===== config.mk =====
export PLATFORM = ihp-sg13g2
export DESIGN_NAME = dffram_word_writer
export DESIGN_NICKNAME = d
export VERILOG_FILES = /design/src/rtl/dffram_pkg.sv /design/src/rtl/dffram_word_fifo.sv /design/src/rtl/dffram_word_writer.sv
export SDC_FILE = /design/constraint.sdc
export NUM_CORES = 1
export LEC_CHECK = 0
export BUFFER_PORTS_ARGS = -buffer_cell sg13g2_buf_2
export CAP_MARGIN = 20
export CORE_MARGIN = 25
export CORE_UTILIZATION = 35
export CTS_BUF_LIST = sg13g2_buf_4
export DETAILED_ROUTE_END_ITERATION = 7
export PLACE_DENSITY_LB_ADDON = 0.2
export REMOVE_ABC_BUFFERS = 1
export SETUP_SLACK_MARGIN = 0.4
export SLEW_MARGIN = 20
export SYNTH_ARGS = -nofsm -noshare
export SYNTH_HDL_FRONTEND = slang
export SYNTH_SLANG_ARGS = --single-unit

===== constraint.sdc =====
create_clock -name clk -period 1 [get_ports clk]
set_input_delay 0.15 -clock clk [delete_from_list [all_inputs] [get_ports clk]]
set_output_delay 0.15 -clock clk [all_outputs]
set_load 0.02 [all_outputs]

===== src/rtl/dffram_pkg.sv =====
// Shared types and constants for the nibble-port DFF RAM word writer.
package dffram_pkg;

    localparam int ADDRWIDTH  = 5;
    localparam int NIBWIDTH   = 4;
    localparam int ADDR_LIMIT = 28;
    localparam int FIFO_DEPTH = 2;

    // Write-port and read-port lohi encodings are opposite polarities.
    localparam logic LOHI_WR_LO = 1'b1;
    localparam logic LOHI_RD_LO = 1'b0;

    typedef enum logic [2:0] {
        IDLE,
        WR_LO,
        WR_HI,
        VFY_LO,
        VFY_HI
    } state_t;

endpackage


===== src/rtl/dffram_word_fifo.sv =====
// Synchronous FIFO with power-of-two depth; an extra pointer bit separates full from empty.
module dffram_word_fifo #(
    parameter int WIDTH = 13,
    parameter int DEPTH = 2
) (
    input  logic             clk,
    input  logic             rst,
    input  logic             push_i,
    input  logic             pop_i,
    input  logic [WIDTH-1:0] wdata_i,
    output logic [WIDTH-1:0] rdata_o,
    output logic             full_o,
    output logic             empty_o
);

    localparam int PW = $clog2(DEPTH);

    logic [WIDTH-1:0] mem_q [DEPTH];
    logic [PW:0]      wr_ptr_q;
    logic [PW:0]      rd_ptr_q;

    always_ff @(posedge clk) begin
        if (rst) begin
            wr_ptr_q <= '0;
            rd_ptr_q <= '0;
        end else begin
            if (push_i) wr_ptr_q <= wr_ptr_q + (PW+1)'(1);
            if (pop_i)  rd_ptr_q <= rd_ptr_q + (PW+1)'(1);
        end
    end

    always_ff @(posedge clk) begin
        if (push_i) mem_q[wr_ptr_q[PW-1:0]] <= wdata_i;
    end

    assign rdata_o = mem_q[rd_ptr_q[PW-1:0]];
    assign empty_o = (wr_ptr_q == rd_ptr_q);
    assign full_o  = (wr_ptr_q[PW] != rd_ptr_q[PW]) &&
                     (wr_ptr_q[PW-1:0] == rd_ptr_q[PW-1:0]);

endmodule


===== src/rtl/dffram_word_writer.sv =====
// Word-to-nibble write sequencer for the 32x8 nibble-port DFF RAM.
// Optional macro WRITER_READBACK_VERIFY_EN adds a two-cycle read-back check after each word.
module dffram_word_writer #(
    parameter int ADDRWIDTH  = dffram_pkg::ADDRWIDTH,
    parameter int NIBWIDTH   = dffram_pkg::NIBWIDTH,
    parameter int ADDR_LIMIT = dffram_pkg::ADDR_LIMIT,
    parameter int FIFO_DEPTH = dffram_pkg::FIFO_DEPTH
) (
    input  logic                  clk,
    input  logic                  rst,
    input  logic                  in_valid,
    output logic                  in_ready,
    input  logic [ADDRWIDTH-1:0]  in_addr,
    input  logic [2*NIBWIDTH-1:0] in_data,
    output logic [ADDRWIDTH-1:0]  ram_addr,
    output logic [NIBWIDTH-1:0]   ram_wdata,
    output logic                  ram_lohi,
    output logic                  ram_wen,
    output logic                  busy,
    output logic                  addr_err
`ifdef WRITER_READBACK_VERIFY_EN
    ,
    output logic [ADDRWIDTH-1:0]  rb_addr,
    output logic                  rb_lohi,
    input  logic [NIBWIDTH-1:0]   rb_rdata,
    output logic                  vfy_err
`endif
);

    import dffram_pkg::*;

    localparam int WORDW = 2 * NIBWIDTH;
    localparam int FW    = ADDRWIDTH + WORDW;
    localparam logic [ADDRWIDTH:0] LIMIT = (ADDRWIDTH+1)'(ADDR_LIMIT);

    state_t               state_q, state_d;
    logic [ADDRWIDTH-1:0] cur_addr_q, cur_addr_d;
    logic [WORDW-1:0]     cur_data_q, cur_data_d;
    logic [ADDRWIDTH-1:0] ram_addr_q, ram_addr_d;
    logic [NIBWIDTH-1:0]  ram_wdata_q, ram_wdata_d;
    logic                 ram_lohi_q, ram_lohi_d;
    logic                 ram_wen_q, ram_wen_d;
    logic                 addr_err_q, addr_err_d;
`ifdef WRITER_READBACK_VERIFY_EN
    logic                 vfy_err_q, vfy_err_d;
`endif

    logic                 fifo_push, fifo_pop, fifo_full, fifo_empty;
    logic [FW-1:0]        fifo_rdata;
    logic [ADDRWIDTH-1:0] head_addr;
    logic [WORDW-1:0]     head_data;
    logic                 head_bad;
    logic                 take_next;

    assign in_ready  = !fifo_full && !rst;
    assign fifo_push = in_valid && in_ready;

    dffram_word_fifo #(
        .WIDTH (FW),
        .DEPTH (FIFO_DEPTH)
    ) u_fifo (
        .clk     (clk),
        .rst     (rst),
        .push_i  (fifo_push),
        .pop_i   (fifo_pop),
        .wdata_i ({in_addr, in_data}),
        .rdata_o (fifo_rdata),
        .full_o  (fifo_full),
        .empty_o (fifo_empty)
    );

    assign {head_addr, head_data} = fifo_rdata;
    assign head_bad = ({1'b0, head_addr} >= LIMIT);

    always_comb begin
        state_d     = state_q;
        cur_addr_d  = cur_addr_q;
        cur_data_d  = cur_data_q;
        ram_addr_d  = '0;
        ram_wdata_d = '0;
        ram_lohi_d  = 1'b0;
        ram_wen_d   = 1'b0;
        addr_err_d  = addr_err_q;
        fifo_pop    = 1'b0;
        take_next   = 1'b0;
`ifdef WRITER_READBACK_VERIFY_EN
        vfy_err_d   = vfy_err_q;
`endif
        case (state_q)
            IDLE: take_next = 1'b1;
            WR_LO: begin
                state_d     = WR_HI;
                ram_wen_d   = 1'b1;
                ram_lohi_d  = ~LOHI_WR_LO;
                ram_wdata_d = cur_data_q[WORDW-1:NIBWIDTH];
                ram_addr_d  = cur_addr_q;
            end
`ifdef WRITER_READBACK_VERIFY_EN
            WR_HI: state_d = VFY_LO;
            VFY_LO: begin
                state_d = VFY_HI;
                if (rb_rdata != cur_data_q[NIBWIDTH-1:0]) vfy_err_d = 1'b1;
            end
            VFY_HI: begin
                take_next = 1'b1;
                if (rb_rdata != cur_data_q[WORDW-1:NIBWIDTH]) vfy_err_d = 1'b1;
            end
`else
            WR_HI: take_next = 1'b1;
`endif
            default: state_d = IDLE;
        endcase

        // A dropped out-of-range word costs one idle cycle before the next entry is looked at.
        if (take_next) begin
            state_d = IDLE;
            if (!fifo_empty) begin
                fifo_pop = 1'b1;
                if (head_bad) begin
                    addr_err_d = 1'b1;
                end else begin
                    state_d     = WR_LO;
                    cur_addr_d  = head_addr;
                    cur_data_d  = head_data;
                    ram_wen_d   = 1'b1;
                    ram_lohi_d  = LOHI_WR_LO;
                    ram_wdata_d = head_data[NIBWIDTH-1:0];
                    ram_addr_d  = head_addr;
                end
            end
        end
    end

    always_ff @(posedge clk) begin
        if (rst) begin
            state_q     <= IDLE;
            cur_addr_q  <= '0;
            cur_data_q  <= '0;
            ram_addr_q  <= '0;
            ram_wdata_q <= '0;
            ram_lohi_q  <= 1'b0;
            ram_wen_q   <= 1'b0;
            addr_err_q  <= 1'b0;
`ifdef WRITER_READBACK_VERIFY_EN
            vfy_err_q   <= 1'b0;
`endif
        end else begin
            state_q     <= state_d;
            cur_addr_q  <= cur_addr_d;
            cur_data_q  <= cur_data_d;
            ram_addr_q  <= ram_addr_d;
            ram_wdata_q <= ram_wdata_d;
            ram_lohi_q  <= ram_lohi_d;
            ram_wen_q   <= ram_wen_d;
            addr_err_q  <= addr_err_d;
`ifdef WRITER_READBACK_VERIFY_EN
            vfy_err_q   <= vfy_err_d;
`endif
        end
    end

    assign ram_addr  = ram_addr_q;
    assign ram_wdata = ram_wdata_q;
    assign ram_lohi  = ram_lohi_q;
    assign ram_wen   = ram_wen_q;
    assign addr_err  = addr_err_q;
    assign busy      = !fifo_empty || (state_q != IDLE);

`ifdef WRITER_READBACK_VERIFY_EN
    assign vfy_err = vfy_err_q;
    assign rb_addr = (state_q == VFY_LO || state_q == VFY_HI) ? cur_addr_q : '0;
    assign rb_lohi = (state_q == VFY_HI) ? ~LOHI_RD_LO : LOHI_RD_LO;
`endif

endmodule


# Word level (Yosys, flattened, before mapping)
# Memory sizes are Yosys's and may differ from the RTL's. A register that Yosys moved wholly into a read port is not among the register bits.
# Index checks and enable logic that the tools add are counted.
word_totals:
  reg_bits: 32
  latch_bits: 0
  ram_bits: 26
  rom_bits: 0
  mem_count: 1
mem_list:
  columns: ["name", "words", "word_bits", "rd", "rd_clocked_by_memory_dff", "wr", "line_no", "rtl"]
  rows:
  - ["u_fifo.mem_q", 2, 13, 1, 1, 1, "dffram_word_fifo.sv:18", "logic [WIDTH-1:0] mem_q [DEPTH];"]
classes:
  addsub: 2
  n_mul: 0
  div: 0
  n_lt_le_gt_ge: 1
  eq_ne: 6
  shifts: 0
  n_mux: 24
  n_bitwise: 3
  n_reduce_logical: 13
ops:
  columns: ["cell", "n"]
  rows:
  - ["two-way mux 5 bit", 4]
  - ["two-way mux 4 bit", 4]
  - ["two-way mux 1 bit", 14]
  - ["case mux 3 bit (2 select lines)", 1]
  - ["AND reduction 3 bit", 2]
  - ["greater-or-equal comparator 5 bit (second input constant)", 1]
  - ["adder 2 x 1 -> 2 bit (second input constant)", 2]
  - ["equality test 3 x 1 -> 1 bit (second input constant)", 1]
  - ["equality test 3 x 2 -> 1 bit (second input constant)", 1]
  - ["logical AND 1 bit", 3]
  - ["logical NOT 1 bit", 3]
  - ["logical NOT 3 bit", 1]
  - ["two-way mux 3 bit", 1]
  - ["inverter 1 bit", 3]
  - ["nonzero test 3 bit", 1]
  - ["OR reduction 3 bit", 1]
  - ["equality test 2 bit", 1]
  - ["!= test 2 x 1 -> 1 bit (second input constant)", 1]
  - ["OR reduction 2 bit", 1]
  - ["equality test 1 bit", 1]
  - ["logical OR 1 bit", 1]
  - ["!= test 1 bit", 1]

# Depth between registers and ports, before layout
logic_depth:
  word_depth: 7
  depth_mapped: 7
  depth_no_buf: 5

# Cells and area by module
# A second synthesis with hierarchy kept.
hier_totals:
  cells_unflattened: 182
  area_unflattened_um2: 4267.5
modules_own_cells:
  columns: ["mod", "instances", "cells_each", "area_each_um2"]
  rows:
  - ["dffram_word_fifo", 1, 92, 2482.1]
  - ["dffram_word_writer", 1, 90, 1785.4]

# Worst setup path before layout
# OpenSTA, ideal clock, no wires.
synth_timing:
  path_type: "register -> register"
  startpoint: "register u_fifo.rd_ptr_q[0]"
  endpoint: "memory u_fifo.mem_q[0][10]"
  setup_time_ns: 0.122
  arrival_time_ns: 0.965
  required_time_ns: 0.878
  slack_ns: -0.087
  path_stages_with_launch: 7
  path_buffers: 2
  path_cell_list: "dfrbpq_1 -> xnor2_1 -> a21oi_2 -> nand3b_1 -> buf_4 -> buf_8 -> mux2_1"
synth_via:
  elab_chain_cells: 7
synth_rtl:
  columns: ["item", "line_no", "rtl"]
  rows:
  - ["start, declared", "dffram_word_fifo.sv:20", "logic [PW:0] rd_ptr_q;"]
  - ["start signal, assigned", "dffram_word_fifo.sv:28", "if (pop_i) rd_ptr_q <= rd_ptr_q + (PW+1)'(1);"]
  - ["equality test 1 bit", "dffram_word_fifo.sv:39", "(wr_ptr_q[PW-1:0] == rd_ptr_q[PW-1:0]);"]
  - ["logical AND 1 bit", "dffram_word_fifo.sv:38", "assign full_o = (wr_ptr_q[PW] != rd_ptr_q[PW]) &&"]
  - ["logical NOT 1 bit", "dffram_word_writer.sv:55", "assign in_ready = !fifo_full && !rst;"]
  - ["logical AND 1 bit", "dffram_word_writer.sv:55", null]
  - ["net in_ready", "dffram_word_writer.sv:12", "output logic in_ready,"]
  - ["logical AND 1 bit", "dffram_word_writer.sv:56", "assign fifo_push = in_valid && in_ready;"]
  - ["two-way mux 1 bit", "dffram_word_fifo.sv:33", "if (push_i) mem_q[wr_ptr_q[PW-1:0]] <= wdata_i;"]
  - ["two-way mux 1 bit (implied by the code)", "dffram_word_fifo.sv:33", null]
  - ["end, declared", "dffram_word_fifo.sv:18", null]
# The timed path passes the listed nets, and every way through them passes these cells.

# Worst setup path after layout
layout_timing:
  startpoint: "register u_fifo.rd_ptr_q[0]"
  endpoint: "register cur_data_q[5]"
layout_via:
  elab_chain_cells: 3
layout_rtl:
  columns: ["item", "line_no", "rtl"]
  rows:
  - ["equality test 2 bit", "dffram_word_fifo.sv:37", "assign empty_o = (wr_ptr_q == rd_ptr_q);"]
  - ["inverter 1 bit (no line)", null, null]
  - ["AND reduction 3 bit (no line)", null, null]
  - ["end signal, assigned", "dffram_word_writer.sv:150", "cur_data_q <= cur_data_d;"]
  - ["end, declared", "dffram_word_writer.sv:38", "logic [WORDW-1:0] cur_data_q, cur_data_d;"]
# No other way between the ends.
# A chain may end at the register's enable or synchronous reset.

==> flow_metrics.tcl <==
set metrics [dict create \
    status "finished with violations" \
    violations "setup timing" \
    whs_ns 0.110 \
    synth_largest_area_cell "dfrbpq_1" \
    port_buffers 29 \
    place.detailed.hpwl_um 5340 \
    core_mm2 0.0116 \
    cts_tree "done" \
    num-nets-final 340 \
    mostFrequentLayoutCells "53 x tiehi, 38 x dfrbpq_1, 33 x mux2_1, 29 x buf_2, 25 x buf_1" \
    dp.cells 295 \
    critPathMaxFanout 6 \
    r2r_setup_slack_ns -0.06 \
    pwr_density_cell_mw_per_mm2 1350 \
    grt_pass1_wl_um 11300 \
    ant_nets 0 \
    tightest_slew_ns 0.178 \
    htreeDepth 3 \
    layout-drive-gt1-share_pct 28.0 \
    gr-total-overflow 0 \
    syn_to_final_growth_pct 35.3 \
    final_max_slew_viol_count 0 \
    grt_max_degree 9 \
    dp_slack_ns -0.00997 \
    rsz0062_at_grt "yes" \
    wl_per_cell_um 21.9 \
    final_common_cell "tiehi" \
    root_buffer "buf_4" \
    antennaDiodeCount 0 \
    grt_antenna_before_repair 0 \
    dieHeight_um 160 \
    synth_top_cell_area_share_pct 61.0 \
    ir_worst_vdd_v 0.0104 \
    viasPerCell 5.05 \
    syn_area_per_cell_um2 22.1 \
    fin_skew_ns 0.00411 \
    synthCells 193 \
    utilization_pct 49.7 \
    finalPower_mw 7.76 \
    ys_warn_count 1 \
    initial_core_util_pct 36.8 \
    crit_type "flip-flop to flip-flop" \
    rows 28 \
    num_vias 1640 \
    finalCritPeriodShare_pct 106 \
    ios 30 \
    clock_sinks 53 \
    use_metal4_pct 0 \
    grt_busiest_layer "Metal2" \
    drt-initial-drc-count 73 \
    min_path_type "input port to flip-flop" \
    clk_pin_slew_worst_paths_ns 0.05 \
    synth_seq_area_share_pct 61.0 \
    grtUsageTotal_pct 3.96 \
    clockBufferDepth 2 \
    clk_latency_ns 0.23 \
    die_w_um 160 \
    drt_first_pass_iters 4 \
    die_area_mm2 0.0257 \
    drc 0 \
    fanout_violations 0 \
    arrival_ns 1.15 \
    yosys-top-cells-area "dfrbpq_1 61%, mux2_1 14%, a221oi_1 2.7%" \
    period_minus_slack_ns 1.06 \
    gp_congestion 0.482 \
    ys_types 28 \
    cts_buffers 9 \
    tapCellCount 0 \
    max_freq_mhz 944 \
    finalSetupViolCount 14 \
    final_area_mm2 0.00576 \
    groute.layer.metal3.usage_pct 6.38 \
    wl_um 7120 \
    metal2_usage_pct 9.84 \
    hold_violations 0 \
    synth_seq_cells 53 \
    grt_pass1_vias 1728 \
    layout_setup_ws_ns -0.0597 \
    synth_area_mm2 0.00426 \
    power_leakage_nw 398 \
    slew_headroom_pct 92.9 \
    start_kind "flip-flop" \
    worstPathRequired_ns 1.09 \
    end_kind "flip-flop" \
    placed_area_mm2 0.00506 \
    fin_setup_tns_ns -0.503 \
    maxCapViolCount 0 \
    fin_cells 325 \
]
[synth_stat cells]
master    instances
nor3_1            3
tiehi             1
nor2b_1           6
inv_4             1
a21oi_1           9
a221oi_1          8
nand4_1           1
nor2_1           12
buf_4             2
nand2_1           7
a22oi_1           1
a21o_1            5
xor2_1            1
nand2b_2          1
o21ai_1           8
mux2_1           33
nand2b_1          5
nand3b_1          3
a21oi_2           3
buf_1             3
buf_2             3
nand3_1           3
or3_1             1
xnor2_1           4
and2_1            4
dfrbpq_1         53
inv_1            10
buf_8             2
[final timing paths]
kind,endpoint,depth (start not counted),start
worst min register to register,ram_addr[3]$_SDFF_PP0_,2,cur_addr_q[3]$_SDFFE_PP0P_
worst min-delay path,u_fifo.mem_q[0][4]$_DFFE_PP_,2,in_data[4]
worst max register to register,cur_data_q[5]$_SDFFE_PP0P_,7,u_fifo.rd_ptr_q[0]$_SDFFE_PP0P_
worst max-delay path,cur_data_q[5]$_SDFFE_PP0P_,7,u_fifo.rd_ptr_q[0]$_SDFFE_PP0P_
[cell families after synthesis]
logic type / share of synthesized area (%)
flops: 61.0
simple gates: 9.50
compound gates: 9.12
mux: 14.1
buf+inv: 4.47
xor+xnor: 1.70
other cells: 0.170
[worst max-delay path: stages (launching register included)]
cell and delay, ns:
dfrbpq_1 0.19, xnor2_1 0.14, buf_2 0.11, buf_1 0.07, a21oi_2 0.10, nand2b_2 0.08, buf_8 0.10, a221oi_1 0.13
[flip-flops by register name (all words and copies together), names as in the netlist, named ones only]
name	flops
ram_addr	5
ram_wdata	4
addr_err	1
u_fifo.mem_q	26
state_q	2
cur_addr_q	5
u_fifo.rd_ptr_q	2
ram_wen	1
cur_data_q	4
u_fifo.wr_ptr_q	2
[report_power, final]
part	internal, mW	switching (mW)
sequential	4.09	0.302
clock	0.341	0.443
combinational	1.53	1.05
[final cells by class]
class | instances | area (µm²)
clock buffers | 9 | 131
repair buffers | 78 | 1020
multi-input cells | 118 | 1510
tie cells | 53 | 385
flip-flops and latches | 53 | 2620
fillers | 676 | 5820
inverters | 11 | 78.0
clock inverters | 3 | 16.3
[per-layer routing]
metal	wire length (µm)	vias to the layer above
Metal5	0	-
Metal4	68	0
Metal3	3210	17
Metal2	3840	699
Metal1	-	924
[timing repair]
item,CTS,global route
setup buffers,13,5
setup endpoints to repair,67,67
hold buffers,0,0
pin swaps,23,5
gates resized for setup,45,14
No activity file was read; power rests on OpenSTA's default activity.
